<file path="src/rtl/fetch_stage_if.sv">
// fetch_stage_if: instruction-memory req/ready bus (master: imem_req/imem_addr out, imem_ready/imem_rdata in)
interface fetch_stage_if;
  logic        imem_req;
  logic [31:0] imem_addr;
  logic        imem_ready;
  logic [31:0] imem_rdata;
  modport master (output imem_req, output imem_addr, input imem_ready, input imem_rdata);
  modport slave (input imem_req, input imem_addr, output imem_ready, output imem_rdata);
endinterface

</file>
<file path="src/rtl/fetch_stage.sv">
// fetch_stage: IF stage with PC, imem req/ready fetch, one-word skid buffer and IF/ID latch (ports: clk, reset, stall, redirect, redirect_target, imem bus, ID_Instruction/ID_PC/ID_valid, PC)
module fetch_stage #(
  parameter logic [31:0] RESET_PC  = 32'h0000_0000,
  parameter logic [31:0] NOP_INSTR = 32'h0000_0000
) (
  input  logic                 clk,
  input  logic                 reset,
  input  logic                 stall,
  input  logic                 redirect,
  input  logic [31:0]          redirect_target,
  fetch_stage_if.master        imem,
  output logic [31:0]          ID_Instruction,
  output logic [31:0]          ID_PC,
  output logic                 ID_valid,
  output logic [31:0]          PC
);
  localparam logic [1:0] FETCH = 2'd0, HOLD = 2'd1, DRAIN = 2'd2;
  logic [1:0]  r_state;
  logic        r_armed;
  logic [31:0] r_pc, r_drain_addr, r_buf, r_id_instr, r_id_pc;
  logic        r_id_valid;
  logic        w_req, w_ready;
  logic [31:0] w_addr, w_target;
  assign w_req    = !reset && r_armed && (r_state == FETCH || r_state == DRAIN);
  assign w_ready  = w_req && imem.imem_ready;
  assign w_addr   = r_state == DRAIN ? r_drain_addr : r_pc;
  assign w_target = redirect_target & ~32'h3;
  assign imem.imem_req  = w_req;
  assign imem.imem_addr = w_addr;
  assign ID_Instruction = r_id_instr;
  assign ID_PC          = r_id_pc;
  assign ID_valid       = r_id_valid;
  assign PC             = r_pc;
  always_ff @(posedge clk) begin
    if (reset) begin
      r_state      <= FETCH;
      r_armed      <= 1'b0;
      r_pc         <= RESET_PC;
      r_drain_addr <= 32'h0;
      r_buf        <= 32'h0;
      r_id_instr   <= NOP_INSTR;
      r_id_pc      <= 32'h0;
      r_id_valid   <= 1'b0;
    end else begin
      r_armed <= 1'b1;
      if (r_state > DRAIN) begin
        r_state    <= FETCH;
        r_id_instr <= NOP_INSTR;
        r_id_pc    <= 32'h0;
        r_id_valid <= 1'b0;
      end else if (redirect) begin
        r_pc         <= w_target;
        r_buf        <= 32'h0;
        r_id_instr   <= NOP_INSTR;
        r_id_pc      <= 32'h0;
        r_id_valid   <= 1'b0;
        r_state      <= (w_req && !w_ready) ? DRAIN : FETCH;
        r_drain_addr <= w_addr;
      end else if (r_state == FETCH) begin
        if (w_ready && stall) begin
          r_buf   <= imem.imem_rdata;
          r_state <= HOLD;
        end else if (w_ready) begin
          r_id_instr <= imem.imem_rdata;
          r_id_pc    <= r_pc;
          r_id_valid <= 1'b1;
          r_pc       <= r_pc + 32'd4;
        end
      end else if (r_state == HOLD) begin
        if (!stall) begin
          r_id_instr <= r_buf;
          r_id_pc    <= r_pc;
          r_id_valid <= 1'b1;
          r_pc       <= r_pc + 32'd4;
          r_state    <= FETCH;
        end
      end else if (w_ready) begin
        r_state <= FETCH;
      end
    end
  end
endmodule
</file>
<file path="src/flat_wrapper.sv">
// flat-port wrapper written by rule: the top's interface ports become plain ports
module fetch_stage_flat 
#(
  parameter logic [31:0] RESET_PC  = 32'h0000_0000,
  parameter logic [31:0] NOP_INSTR = 32'h0000_0000
)
  (clk, reset, stall, redirect, redirect_target, ID_Instruction, ID_PC, ID_valid, PC, imem_imem_req, imem_imem_addr, imem_imem_ready, imem_imem_rdata);
  fetch_stage_if imem_i ();
  input  logic clk;
  input  logic reset;
  input  logic stall;
  input  logic redirect;
  input  logic [31:0] redirect_target;
  output logic [31:0] ID_Instruction;
  output logic [31:0] ID_PC;
  output logic ID_valid;
  output logic [31:0] PC;
  output wire logic [$bits(imem_i.imem_req)-1:0] imem_imem_req;
  output wire logic [$bits(imem_i.imem_addr)-1:0] imem_imem_addr;
  input wire logic [$bits(imem_i.imem_ready)-1:0] imem_imem_ready;
  input wire logic [$bits(imem_i.imem_rdata)-1:0] imem_imem_rdata;
  assign imem_imem_req = imem_i.imem_req;
  assign imem_imem_addr = imem_i.imem_addr;
  assign imem_i.imem_ready = imem_imem_ready;
  assign imem_i.imem_rdata = imem_imem_rdata;
  fetch_stage #(.RESET_PC(RESET_PC), .NOP_INSTR(NOP_INSTR)) u_core (.clk(clk), .reset(reset), .stall(stall), .redirect(redirect), .redirect_target(redirect_target), .imem(imem_i), .ID_Instruction(ID_Instruction), .ID_PC(ID_PC), .ID_valid(ID_valid), .PC(PC));
endmodule
</file>
<file path="config.mk">
export PLATFORM = ihp-sg13g2
export DESIGN_NAME = fetch_stage_flat
export DESIGN_NICKNAME = d
export VERILOG_FILES = /design/src/rtl/fetch_stage_if.sv /design/src/rtl/fetch_stage.sv /design/src/flat_wrapper.sv
export SDC_FILE = /design/constraint.sdc
export NUM_CORES = 1
export LEC_CHECK = 0
export BUFFER_PORTS_ARGS = -buffer_cell sg13g2_buf_2
export CAP_MARGIN = 20
export CORE_MARGIN = 25
export CORE_UTILIZATION = 54
export DETAILED_ROUTE_END_ITERATION = 8
export PLACE_DENSITY = 0.84
export SLEW_MARGIN = 20
export SYNTH_ARGS = -nofsm -noshare
export SYNTH_HDL_FRONTEND = slang
export SYNTH_SLANG_ARGS = --single-unit
</file>
<file path="constraint.sdc">
create_clock -name clk -period 3.55 [get_ports clk]
set_clock_uncertainty 0.2 [all_clocks]
set_input_delay 0.5325 -clock clk [delete_from_list [all_inputs] [get_ports clk]]
set_output_delay 0.5325 -clock clk [all_outputs]
set_load 0.05 [all_outputs]
</file>
* Word level (Yosys, flattened, before mapping)
Cells that the tools add are included.
** Word-level totals
- Flip-flop bits (word level) :: 164
- Output and inout bits :: 130
** Cells by class
- Add/sub/neg operators :: 1
- Eq/ne operators :: 10
- Reduce and logical (&&, ||, !) cells :: 21
- Magnitude comparators :: 1
- Bitwise gates (word level) :: 1
- Multiplexer cells :: 33
** Operators by type and width (count)
- $mux 32 :: 20
- $add 32x3->32 const B :: 1
- $mux 2 :: 7
- $mux 1 :: 6
- $ne 3x3->1 const B :: 2
- $reduce_and 3->1 :: 2
- $reduce_bool 2->1 :: 3
- $logic_and 1x1->1 :: 5
- $reduce_and 5->1 :: 1
- $ne 2x1->1 const B :: 2
- $ne 4x3->1 const B :: 1
- $reduce_and 4->1 :: 1
- $reduce_bool 4->1 :: 1
- $ne 3x1->1 const B :: 1
- $ne 3x2->1 const B :: 1
- $reduce_bool 3->1 :: 1
- $reduce_or 3->1 :: 1
- $eq 2x1->1 const B :: 1
- $eq 2x2->1 const B :: 1
- $gt 2x2->1 const B :: 1
- $logic_not 1->1 :: 2
- $logic_not 2->1 :: 1
- $ne 2x2->1 const B :: 1
- $reduce_and 2->1 :: 1
- 3 further kinds :: 3

* Depth between registers and ports, before layout
Gate-level depths: netlist of run 1.
- Depth in word-level cells :: 8
- Depth in mapped cells :: 9
- Gate-level depth less buffers :: 5

* Worst setup path before layout of run 1
No wires, ideal clock.
- Path type :: flip-flop to output port
- From :: reg u_core.r_state[1]
- To :: out imem_imem_addr[10]
- Required time :: 2.817 ns
- Slack :: 1.778 ns
- Stages on the path, launching flop included :: 6
- Arrival :: 1.039 ns
- Path through :: dfrbpq_1 buf_2 nor2b_1 buf_2 buf_1 o21ai_1
** On the way
- Word-level cells in the longest chain between the ends :: 2
** RTL lines
- start, declared :: line fetch_stage.sv:18 : logic [1:0] r_state;
- start signal, assigned :: line fetch_stage.sv:57 : r_state <= (w_req && !w_ready) ? DRAIN : FETCH;
- $eq 2x2->1 :: line fetch_stage.sv:26 : assign w_addr = r_state == DRAIN ? r_drain_addr : r_pc;
- $mux 32 :: line fetch_stage.sv:26
- end, declared :: line flat_wrapper.sv:19 : output wire logic [$bits(imem_i.imem_addr)-1:0] imem_imem_addr;
No other way between the ends.

* Final worst setup path of run 1
- From :: reg u_core.r_state[0]
- To :: out imem_imem_addr[26]
The elaborated chain is that of the path after synthesis.

==> out/results.txt, run 1 <==
GRT overflow = 0
Hold Crit Depth = 1
Final net count = 1456
Dpl cell area = 18600 sq um
Seq/Total Area, Yosys = 48.4%
Largest net degree at the start of global routing = 17
Initial antenna violation count = 0
Gr usage total = 10.0%
Sum Neg Setup Slack = 0 ns
Vias in the first global route = 8070
Crit-path leading delay family = buffers and inverters
Average wire per standard cell = 27.3 um
Placer's final routability congestion estimate = 0.539
Count of final max-slew check failures = 0
Final Instance Area = 20100 sq um
Final Critical Period = 2.42 ns
DRC = 0
Achievable Freq = 414 MHz
Peak supply drop = 6.25 mV
Vias per cell = 5.70
Worst Tran Pin Value = 0.531 ns
Post-CTS Hold Fix Bufs = 0
I/O Buffers = 192
Placed Cells incl. Taps = 1336
Die X = 223 um
Clk Latency, worst-skew pair = 0.38 ns
Crit path kind = register to output pin
CTS buffer count = 49
Clock buffer depth = 3
Final setup vio count = 0
Clock-pin slew on the worst setup and hold paths = 0.03 ns
Cell taking the most area after synthesis = dfrbpq_1
Unrepaired setup endpoints after global routing = false
Worst EP arrival = 1.68 ns
Crit start category = register
CP required = 2.82 ns
Root buffer cell = buf_8
Row cnt = 45
First-pass DRT Iterations = 4
Max-fanout violation count = 1
Multi-input gate area = 7010 sq um
CTS tree = done
Starting Density = 55.2%
Worst flop-to-flop path startpoint = u_core.r_state[1]$_SDFFE_PP0P_
Routed wire length = 37800 um
Cell variety after synth = 36
Max-slew headroom = 78.8%
Leakage Power = 690 nW
Final setup margin = 1.13 ns
HP Class = register to register
Bufs and invs on worst path = 4
Max-cap violations = 0
Share of cells above drive strength 1 = 18.3%
Area Growth Syn to Fin = 24.4%
Diodes inserted = 0
Crit Path Max Fanout = 7
Die ar. = 49800 sq um
Post-CTS Setup Inserts = 0
Min-delay src = u_core.r_drain_addr[1]$_SDFFE_PP0P_
Post-cts sizing count = 0
Critical path's slowest cell = dfrbpq_1
Cell Count, Final, Fillers Out = 1385
Worst slack, placed = 1.11 ns
Register-to-Register Path Depth = 8
Fin crit share = 68.1%
Synth Register Bits = 160
Core Util, Final = 68.7%
Post-DP HPWL = 29700 um
Routed Antenna Nets = 0
Worst path cell trace = nor2b_1, buf_1, buf_1, buf_1, nand2_1, o21ai_1, buf_2
Status = finished, violations left
Top FF cell, synth = dfrbpq_1
R2R Path End = u_core.PC[10]$_SDFFE_PP0P_
Reg2reg setup slack = 1.40 ns
Final Hold Viols = 0
Pwr per Cell Area = 247 nW/um^2
Most used cell, CP = buf_1
Synth top area share = 48.4%
Die Y = 223 um
Core ar. = 29300 sq um
Yosys warns = 1
Mapped Area = 16200 sq um
Final-layout fill cell count = 1450
Global-route wire length before repair = 56900 um
Tap cell instance count = 0
H-tree depth = 5
Clk sinks = 160
Io pins = 199
Syn avg cell area = 16.4 sq um
Synth Instances = 986
Top cells by count, synth = dfrbpq_1, nand2_1, nor2_1, mux2_1, a21oi_1
Hold Crit Endpoint = u_core.r_drain_addr[1]$_SDFFE_PP0P_
Failing checks = fanout limit
1st-iter DRT viols = 520
Reg area = 7840 sq um
Vias = 7894
Worst Setup End Kind = output pin
Crit-path max cell delay = 0.21 ns
Most common cell in the netlist = dfrbpq_1
Largest cells by area after synthesis = dfrbpq_1, mux2_1, nand2_1, a21oi_1, nor2_1
-- layer usage --
metal	global-route usage, %	up-vias	wire length (um)
Metal1	-	4088	-
Metal2	25.5	3570	20200
Metal3	15.4	234	16200
Metal4	0.412	2	1440
Metal5	0	-	4
-- state kept, by name, summed over array words and instances (netlist names) --
register and flops:
u_core.PC 30, u_core.ID_Instruction 32, u_core.r_armed 1, u_core.ID_valid 1, u_core.r_drain_addr 32, u_core.r_state 2
u_core.ID_PC 30, u_core.r_buf 32
-- how the worst max path moves through the flow --
stage / from / slack (ns) / depth (start not counted) / endpoint
finish: u_core.r_state[0]$_SDFFE_PP0P_ / 1.13 / 7 / imem_imem_addr[26]
global route: u_core.r_state[0]$_SDFFE_PP0P_ / 1.02 / 7 / imem_imem_addr[26]
CTS: u_core.r_state[0]$_SDFFE_PP0P_ / 1.14 / 7 / imem_imem_addr[26]
detailed placement: reset / 1.11 / 9 / u_core.PC[10]$_SDFFE_PP0P_
global placement: stall / 1.19 / 9 / u_core.PC[10]$_SDFFE_PP0P_
floorplan: u_core.r_state[1]$_SDFFE_PP0P_ / 1.78 / 5 / imem_imem_addr[10]
-- final cells by class --
cell class                      instances  share of cell area [%]
Clock buffer                           49                    7.47
Sequential cell                       160                    38.9
Multi-Input combinational cell        698                    34.8
Inverter                               19                   0.523
Tie cell                              164                    5.91
Timing Repair Buffer                  295                    12.4
-- cells in the final DEF (no fill, tap or decap), types with 3 or more instances in the layout --
master	synthesis	layout
a21o_1	7	7
nand4_1	19	19
and2_1	13	13
nor3_1	47	47
buf_1	48	103
a22oi_1	7	7
nand2_1	159	159
a221oi_1	11	11
tiehi	1	160
mux2_1	92	92
tielo	1	4
a21oi_1	83	83
nand3_1	13	13
and3_1	6	6
buf_16	0	16
inv_1	18	18
nor4_2	3	3
dfrbpq_1	160	160
buf_2	25	192
o21ai_1	44	44
nor2_1	93	93
nand3b_1	3	3
nor4_1	5	5
and4_1	5	5
buf_8	17	33
nand2b_1	12	12
nor2b_1	64	64
-- worst register-to-register path, stage delays in order (launching register included) --
cell and delay [ns]:
dfrbpq_1 0.18, buf_1 0.14, o21ai_1 0.37, and2_1 0.19, buf_1 0.19, buf_1 0.25, buf_1 0.22, nand2b_1 0.09
a221oi_1 0.17
-- power by group --
| part | switching, mW | internal (mW) | total [mW] |
|---|---|---|---|
| combinational | 0.295 | 0.170 | 0.465 |
| clock | 0.603 | 1.34 | 1.94 |
| sequential | 0.0444 | 2.53 | 2.57 |
-- kinds of logic (layout without fill, tap and decap cells) --
group                  after synthesis  count (layout)  synth area share [%]
AO/OA/AOI/OAI                      154             154                  9.30
buffers and inverters              126             363                  8.20
flip-flops                         160             160                  48.4
multiplexers                        93              93                  10.4
other                                2             164                0.0897
AND/OR/NAND/NOR                    451             451                  23.5
-- per-stage QoR --
stage / hold WS [ns] / total power, mW
CTS: 0.0755 / 4.98
floorplan: 0.0534 / 2.93
global route: 0.0891 / 5.11
finish: 0.0765 / 4.97
detailed placement: 0.0668 / 3.05
global placement: 0.0631 / 3.04
Power figures use the tool's default switching activity.
==> run 2, diff against run 1 <==
--- a/config.mk
+++ b/config.mk
@@ -8,9 +8,9 @@
 export BUFFER_PORTS_ARGS = -buffer_cell sg13g2_buf_2
 export CAP_MARGIN = 20
 export CORE_MARGIN = 25
-export CORE_UTILIZATION = 54
+export CORE_UTILIZATION = 51
 export DETAILED_ROUTE_END_ITERATION = 8
-export PLACE_DENSITY = 0.84
+export PLACE_DENSITY = 0.83
 export SLEW_MARGIN = 20
 export SYNTH_ARGS = -nofsm -noshare
 export SYNTH_HDL_FRONTEND = slang
==> constraint.sdc (replaced) <==
create_clock -name clk -period 1.99 [get_ports clk]
set_clock_uncertainty 0.2 [all_clocks]
set_input_delay 0.2985 -clock clk [delete_from_list [all_inputs] [get_ports clk]]
set_output_delay 0.2985 -clock clk [all_outputs]
set_load 0.05 [all_outputs]
==> run 2 against run 1 <==
The flow still finishes with violations (fanout limit). Worst hold slack worse by 0.055 ns. Die area is 4.5% higher. Sequential cell count stayed put. Total power is 80% higher. Global-route usage is 0.16 points lower. Cell count is 5.1% higher. Register-to-register slack worse by 1.2 ns. Design area is 5.3% higher. Via count is 2.7% higher. Setup slack worse by 1.0 ns. First-iteration DRC count is 10% lower. Clock power is 78% higher. Critical path type unchanged.
==> out/results.txt, run 2 (synthesis results as in run 1) <==
Achievable Freq = 535 MHz
Crit Path Max Fanout = 7 (unchanged)
Leakage Power = 757 nW (+9.7%)
Core ar. = 30900 sq um (+5.4%)
Dpl cell area = 18900 sq um (+1.2%)
DRC = 0 (unchanged)
Pint = 7.26 mW (+80%)
Io pins = 199 (unchanged)
Psw = 1.69 mW (+79%)
Final Instance Area = 21200 sq um (+5.3%)
Row cnt = 46 (+2.2%)
Share of cells above drive strength 1 = 19.0% (+0.70 points)
Hold Crit Depth = 3 (+2)
Vias per cell = 5.57 (-2.2%)
Pwr per Cell Area = 422 nW/um^2 (+71%)
Diodes inserted = 0 (unchanged)
Register-to-Register Path Depth = 5 (-3)
Worst path cell trace = nor2b_1, buf_2, buf_4, mux2_1, buf_2
Clock buffer depth = 3 (unchanged)
Post-CTS Setup Inserts = 0 (unchanged)
Crit-path max cell delay = 0.21 ns (about the same)
Unrepaired setup endpoints after global routing = false
Commonest non-fill, non-tap cell in the layout = buf_2
I/O Buffers = 192 (unchanged)
Bufs and invs on worst path = 3 (-1)
Routed wire length = 39200 um (+3.7%)
Initial antenna violation count = 0 (unchanged)
Most frequent cells in the layout = buf_2, dfrbpq_1, tiehi
Worst Setup End Kind = output pin
Core Util, Final = 68.7% (about the same)
Clock-pin slew on the worst setup and hold paths = 0.03 ns (about the same)
Worst Tran Pin Value = 0.457 ns (-0.0744 ns)
GRT overflow = 0 (unchanged)
Sw Ratio = 18.9% (-0.083 points)
Fin crit share = 94.0%
Clock power frac = 38.6% (-0.4 points)
Die Y = 228 um (+2.2%)
Crit start category = register
Most used cell, CP = buf_2
Worst EP arrival = 1.37 ns (-0.31 ns)
Die ar. = 52100 sq um (+4.5%)
Average wire per standard cell = 27.0 um (-1.3%)
1st-iter DRT viols = 468 (-10%)
CP required = 1.49 ns (-1.33 ns)
Starting Density = 52.4% (-2.8 points)
Final Critical Period = 1.87 ns
First-pass DRT Iterations = 4 (unchanged)
R2R Path End = u_core.PC[17]$_SDFFE_PP0P_
Placer's final routability congestion estimate = 0.558 (+3.4%)
H-tree depth = 5 (unchanged)
Max-cap violations = 0 (unchanged)
Min-delay src = imem_imem_rdata[0]
CTS tree = done
Gr usage total = 9.87% (-0.16 points)
Vias in the first global route = 8258 (+2.3%)
Root buffer cell = buf_8
Post-DP HPWL = 30300 um (+2.0%)
Tap cell instance count = 0 (unchanged)
Worst flop-to-flop path startpoint = u_core.PC[2]$_SDFFE_PP0P_
Sum Neg Setup Slack = 0 ns (unchanged)
Peak supply drop = 17.2 mV (+170%)
Max-fanout violation count = 1 (unchanged)
Logic pwr share = 10.3% (+1.0 points)
Global-route wire length before repair = 58600 um (+3.1%)
Final net count = 1526 (+4.8%)
Crit-path leading delay family = buffers and inverters
Area Growth Syn to Fin = 31.0%
Routed Antenna Nets = 0 (unchanged)
Reg2reg setup slack = 0.20 ns (-1.20 ns)
Final setup vio count = 0 (unchanged)
Clk sinks = 160 (unchanged)
Seq pwr share = 51.2% (-0.5 points)
Crit path kind = register to output pin
HP Class = primary input to register
Failing checks = fanout limit
Max-slew headroom = 81.8% (+3.0 points)
CTS buffer count = 49 (unchanged)
WHS = 0.0215 ns (-0.0550 ns)
Vias = 8109 (+2.7%)
Die X = 228 um (+2.2%)
Critical path's slowest cell = dfrbpq_1
Clk Latency, worst-skew pair = 0.37 ns (about the same)
Final Hold Viols = 0 (unchanged)
Status = finished, violations left
PnR Total Power = 8.95 mW (+80%)
Count of final max-slew check failures = 0 (unchanged)
Hold Crit Endpoint = u_core.r_buf[0]$_SDFFE_PP0P_
Largest net degree at the start of global routing = 17 (unchanged)
-- run 2: cell types whose count changed in the layout (fill, tap and decap cells not counted), sizes merged --
cell         before  now
dlygate4sd3       0   50
buf             344  364
-- run 2: per-layer routing --
layer	track usage, %	routed length, um
Metal4	0.406	1670
Metal5	0	6
Metal2	25.2	20900
Metal3	15.0	16600
-- run 2: layout make-up --
type                    instances  area [sq um]
fillers                      1429          9670
flip-flops and latches        160          7840
multi-input cells             698          7010
repair buffers                365          3570
clock buffers                  49          1500
tie cells                     164          1190
inverters                      19           105
-- run 2: how the worst max path moves through the flow --
stage                                   start                          to  slack, ns  depth (start not counted)
3_3_place_gp                         redirect  u_core.PC[16]$_SDFFE_PP0P_       0.21                          7
6_report       u_core.r_state[1]$_SDFFE_PP0P_          imem_imem_addr[20]       0.12                          5
3_5_place_dp                         redirect  u_core.PC[16]$_SDFFE_PP0P_       0.16                          7
2_1_floorplan       u_core.PC[5]$_SDFFE_PP0P_  u_core.PC[30]$_SDFFE_PP0P_       0.32                          8
4_1_cts        u_core.r_state[1]$_SDFFE_PP0P_           imem_imem_addr[6]       0.05                          5
5_1_grt        u_core.r_state[1]$_SDFFE_PP0P_          imem_imem_addr[24]     0.0001                          6
-- run 2: per-stage QoR --
step | setup slack, ns | instances
floorplan | 0.323 | 1148
global placement | 0.206 | 1356
detailed placement | 0.157 | 1356
CTS | 0.0502 | 1452
global route | 0.000132 | 1455
finish | 0.119 | 1455
-- run 2: timing repair --
| item | 4_1_cts | 5_1_grt |
|---|---|---|
| hold buffers | 47 | 3 |
| resized for setup | 1 | 6 |
| endpoints found under the setup margin | 1 | 12 |
| endpoints found under the hold margin | 45 | 3 |
-- run 2: power groups by stage --
| stage | logic [mW] | clock network, mW | registers (mW) |
|---|---|---|---|
| 4_1_cts | 0.904 | 3.48 | 4.58 |
| 5_1_grt | 0.991 | 3.64 | 4.59 |
| 2_1_floorplan | 0.562 | 0 | 4.67 |
| 3_3_place_gp | 0.826 | 0 | 4.61 |
| 3_5_place_dp | 0.840 | 0 | 4.61 |
| 6_report | 0.919 | 3.45 | 4.58 |
-- run 2: worst min-delay path, delay by kind of cell --
kind,cells,cell delay (ns)
multiplexers,1,0.11
AND/OR/NAND/NOR,1,0.08
buffers and inverters,1,0.06
==> run 3, diff against run 2 <==
--- a/config.mk
+++ b/config.mk
@@ -5,12 +5,13 @@
 export SDC_FILE = /design/constraint.sdc
 export NUM_CORES = 1
 export LEC_CHECK = 0
+export ABC_AREA = 1
 export BUFFER_PORTS_ARGS = -buffer_cell sg13g2_buf_2
 export CAP_MARGIN = 20
 export CORE_MARGIN = 25
-export CORE_UTILIZATION = 51
+export CORE_UTILIZATION = 49
 export DETAILED_ROUTE_END_ITERATION = 8
-export PLACE_DENSITY = 0.83
+export PLACE_DENSITY = 0.82
 export SLEW_MARGIN = 20
 export SYNTH_ARGS = -nofsm -noshare
 export SYNTH_HDL_FRONTEND = slang
==> run 3 against run 2 <==
The flow finishes with violations (fanout limit, setup timing). Global-route usage increased by 0.22 points. Combinational power is 37% higher. First-iteration DRC count is 13% lower. Register-to-register slack got worse by 0.70 ns. Synthesized cell count decreased by 5.7%. Setup slack worse by 0.62 ns. Cell count rose by 0.41%. Critical path type is now register to register. Non-clock buffer count grew 34.
==> out/results.txt, run 3 <==
Status = finished, violations left
Placer's final routability congestion estimate = 0.555 (-0.50%)
Worst Tran Pin Value = 0.359 ns (-0.0984 ns)
CTS buffer count = 49 (unchanged)
CTS tree = done
Commonest non-fill, non-tap cell in the layout = buf_2
Worst EP arrival = 2.53 ns (+1.16 ns)
Final setup margin = -0.503 ns (-0.622 ns)
Synth Register Bits = 160 (unchanged)
Post-DP HPWL = 28400 um (-6.4%)
Row cnt = 45 (-2.2%)
WHS = 0.0264 ns (+0.00482 ns)
Reg2reg setup slack = -0.50 ns (-0.70 ns)
Root buffer cell = buf_8
Clk Latency, worst-skew pair = 0.37 ns (about the same)
Achievable Freq = 401 MHz (-25%)
Final Critical Period = 2.49 ns (+0.622 ns)
Average wire per standard cell = 25.7 um (-4.8%)
Vias in the first global route = 8297 (+0.47%)
Global-route wire length before repair = 56800 um (-3.1%)
H-tree depth = 5 (unchanged)
Max-cap violations = 0 (unchanged)
Pwr per Cell Area = 460 nW/um^2 (+9.1%)
Seq/Total Area, Yosys = 54.1% (+5.6 points)
I/O Buffers = 192 (unchanged)
Largest net degree at the start of global routing = 17 (unchanged)
Leakage Power = 697 nW (-8.0%)
Crit Path Max Fanout = 7 (unchanged)
Top FF cell, synth = dfrbpq_1
Top cells by count, synth = a21oi_1, dfrbpq_1, o21ai_1, buf_1, inv_1
Clock buffer depth = 3 (unchanged)
Max-slew headroom = 85.7% (+3.9 points)
Starting Density = 49.7% (-2.7 points)
Largest cells by area after synthesis = dfrbpq_1, a21oi_1, o21ai_1, a21o_1, buf_1
Final net count = 1530 (+0.26%)
CP required = 2.03 ns (+0.54 ns)
Worst slack, placed = -0.410 ns (-0.567 ns)
Fin crit share = 125% (+31 points)
HP Class = primary input to register
Peak supply drop = 12.2 mV (-29%)
Tap cell instance count = 0 (unchanged)
Yosys warns = 1 (unchanged)
Die Y = 222 um (-2.7%)
Share of cells above drive strength 1 = 20.5% (+1.5 points)
Core ar. = 29100 sq um (-5.6%)
Mapped Area = 14500 sq um (-10%)
Unrepaired setup endpoints after global routing = true
Min-delay src = redirect_target[7]
Die X = 222 um (-2.7%)
Syn avg cell area = 15.6 sq um (-5.0%)
Area Growth Syn to Fin = 41.1%
Final-layout fill cell count = 1345 (-5.9%)
Synth Instances = 930 (-5.7%)
Routed wire length = 37500 um (-4.4%)
Most frequent cells in the layout = buf_2, a21oi_1, tiehi
First-pass DRT Iterations = 5 (+1)
Routed Antenna Nets = 0 (unchanged)
R2R Path End = u_core.PC[29]$_SDFFE_PP0P_
Register-to-Register Path Depth = 16 (+11)
Die ar. = 49300 sq um (-5.3%)
Io pins = 199 (unchanged)
Hold Crit Endpoint = u_core.PC[7]$_SDFFE_PP0P_
Sum Neg Setup Slack = -3.76 ns (-3.76 ns)
Vias = 8126 (+0.21%)
Diodes inserted = 0 (unchanged)
DRC = 0 (unchanged)
Setup crit start = u_core.PC[4]$_SDFFE_PP0P_
Cell taking the most area after synthesis = dfrbpq_1
Crit start category = register
Crit path kind = register to register
Worst flop-to-flop path startpoint = u_core.PC[4]$_SDFFE_PP0P_
Worst Setup End Kind = register
Gr usage total = 10.1% (+0.22 points)
Clk sinks = 160 (unchanged)
Most common cell in the netlist = a21oi_1
Hold Crit Depth = 4 (+1)
GRT overflow = 0 (unchanged)
Final Hold Viols = 0 (unchanged)
1st-iter DRT viols = 409 (-13%)
Vias per cell = 5.56 (-0.20%)
Final setup vio count = 12 (+12)
Count of final max-slew check failures = 0 (unchanged)
Cell variety after synth = 24 (-33%)
Synth top area share = 54.1% (+5.6 points)
Failing checks = fanout limit, setup timing
Initial antenna violation count = 0 (unchanged)
Max-fanout violation count = 1 (unchanged)
Clock-pin slew on the worst setup and hold paths = 0.03 ns (about the same)
==> run 3: cell types whose count changed in the layout (fill, tap and decap cells not counted), moves of 22 or more <==
cell | before | now
inv_1 | 18 | 74
o21ai_1 | 44 | 131
nor2_1 | 93 | 71
nor2b_1 | 64 | 33
buf_1 | 100 | 134
a21o_1 | 7 | 44
nand2_1 | 159 | 47
a21oi_1 | 83 | 190
mux2_1 | 92 | 0
==> run 3: critical path, stage by stage, from the launching register on <==
cell and delay, ns:
dfrbpq_2 0.18, nand3_1 0.13, nor3_2 0.14, nand4_1 0.18, nor3_2 0.14, nand4_1 0.17, nor3_2 0.11, nand4_1 0.12
buf_2 0.11, nor3_2 0.08, nand4_1 0.20, nor3_2 0.16, buf_8 0.11, nand2_2 0.05, o21ai_1 0.11, nand3_1 0.11
a21oi_1 0.08
==> run 3: cell type report <==
cell class | count | area (sq um) | share of cell area [%]
repair buffers | 399 | 3830 | 18.7
multi-input cells | 605 | 5610 | 27.4
clock buffers | 51 | 1520 | 7.42
inverters | 82 | 461 | 2.25
flip-flops and latches | 160 | 7850 | 38.4
tie cells | 164 | 1190 | 5.82
==> run 3: kinds of logic after synthesis <==
family / share of synthesized area, %
simple gates: 12.6
xor+xnor: 0.901
buf+inv: 7.45
compound gates: 24.9
flops: 54.1
other cells: 0.100
==> run 3: report_power, final <==
group	internal, mW	switching (mW)	total (mW)
clock	2.39	1.06	3.46
sequential	4.61	0.0836	4.70
combinational	0.420	0.840	1.26
==> run 3: through the flow <==
step	total power, mW	instances	utilization [%]	cell area [sq um]
floorplan	5.49	1092	-	15700
global placement	5.86	1349	61.4	17900
detailed placement	5.89	1352	61.5	17900
CTS	9.41	1467	69.9	20400
global route	9.71	1461	70.2	20500
finish	9.42	1461	70.2	20500
==> run 3: what timing repair did <==
| item | in CTS | in global routing |
|---|---|---|
| pin swaps | 1 | 2 |
| setup buffers | 20 | 5 |
| gates resized for setup | 10 | 34 |
| gates cloned | 0 | 0 |
| endpoints found under the setup margin | 20 | 52 |
| hold endpoints to repair | 77 | 0 |
| hold buffers | 46 | 0 |
==> run 3: how the worst max path moves through the flow <==
stage,to,slack [ns],depth (start not counted)
5_1_grt,u_core.PC[29]$_SDFFE_PP0P_,-0.70,16
3_3_place_gp,u_core.PC[28]$_SDFFE_PP0P_,-0.31,16
4_1_cts,u_core.PC[29]$_SDFFE_PP0P_,-0.42,16
6_report,u_core.PC[29]$_SDFFE_PP0P_,-0.50,16
2_1_floorplan,u_core.PC[28]$_SDFFE_PP0P_,-0.72,14
3_5_place_dp,u_core.PC[29]$_SDFFE_PP0P_,-0.41,16
==> run 3: routing by layer <==
layer   up-vias  GRT usage, %  wire, um
Metal3      231          15.1     15700
Metal1     4179             -         -
Metal4        3         0.506      1470
Metal5        -             0        17
Metal2     3713          26.0     20300
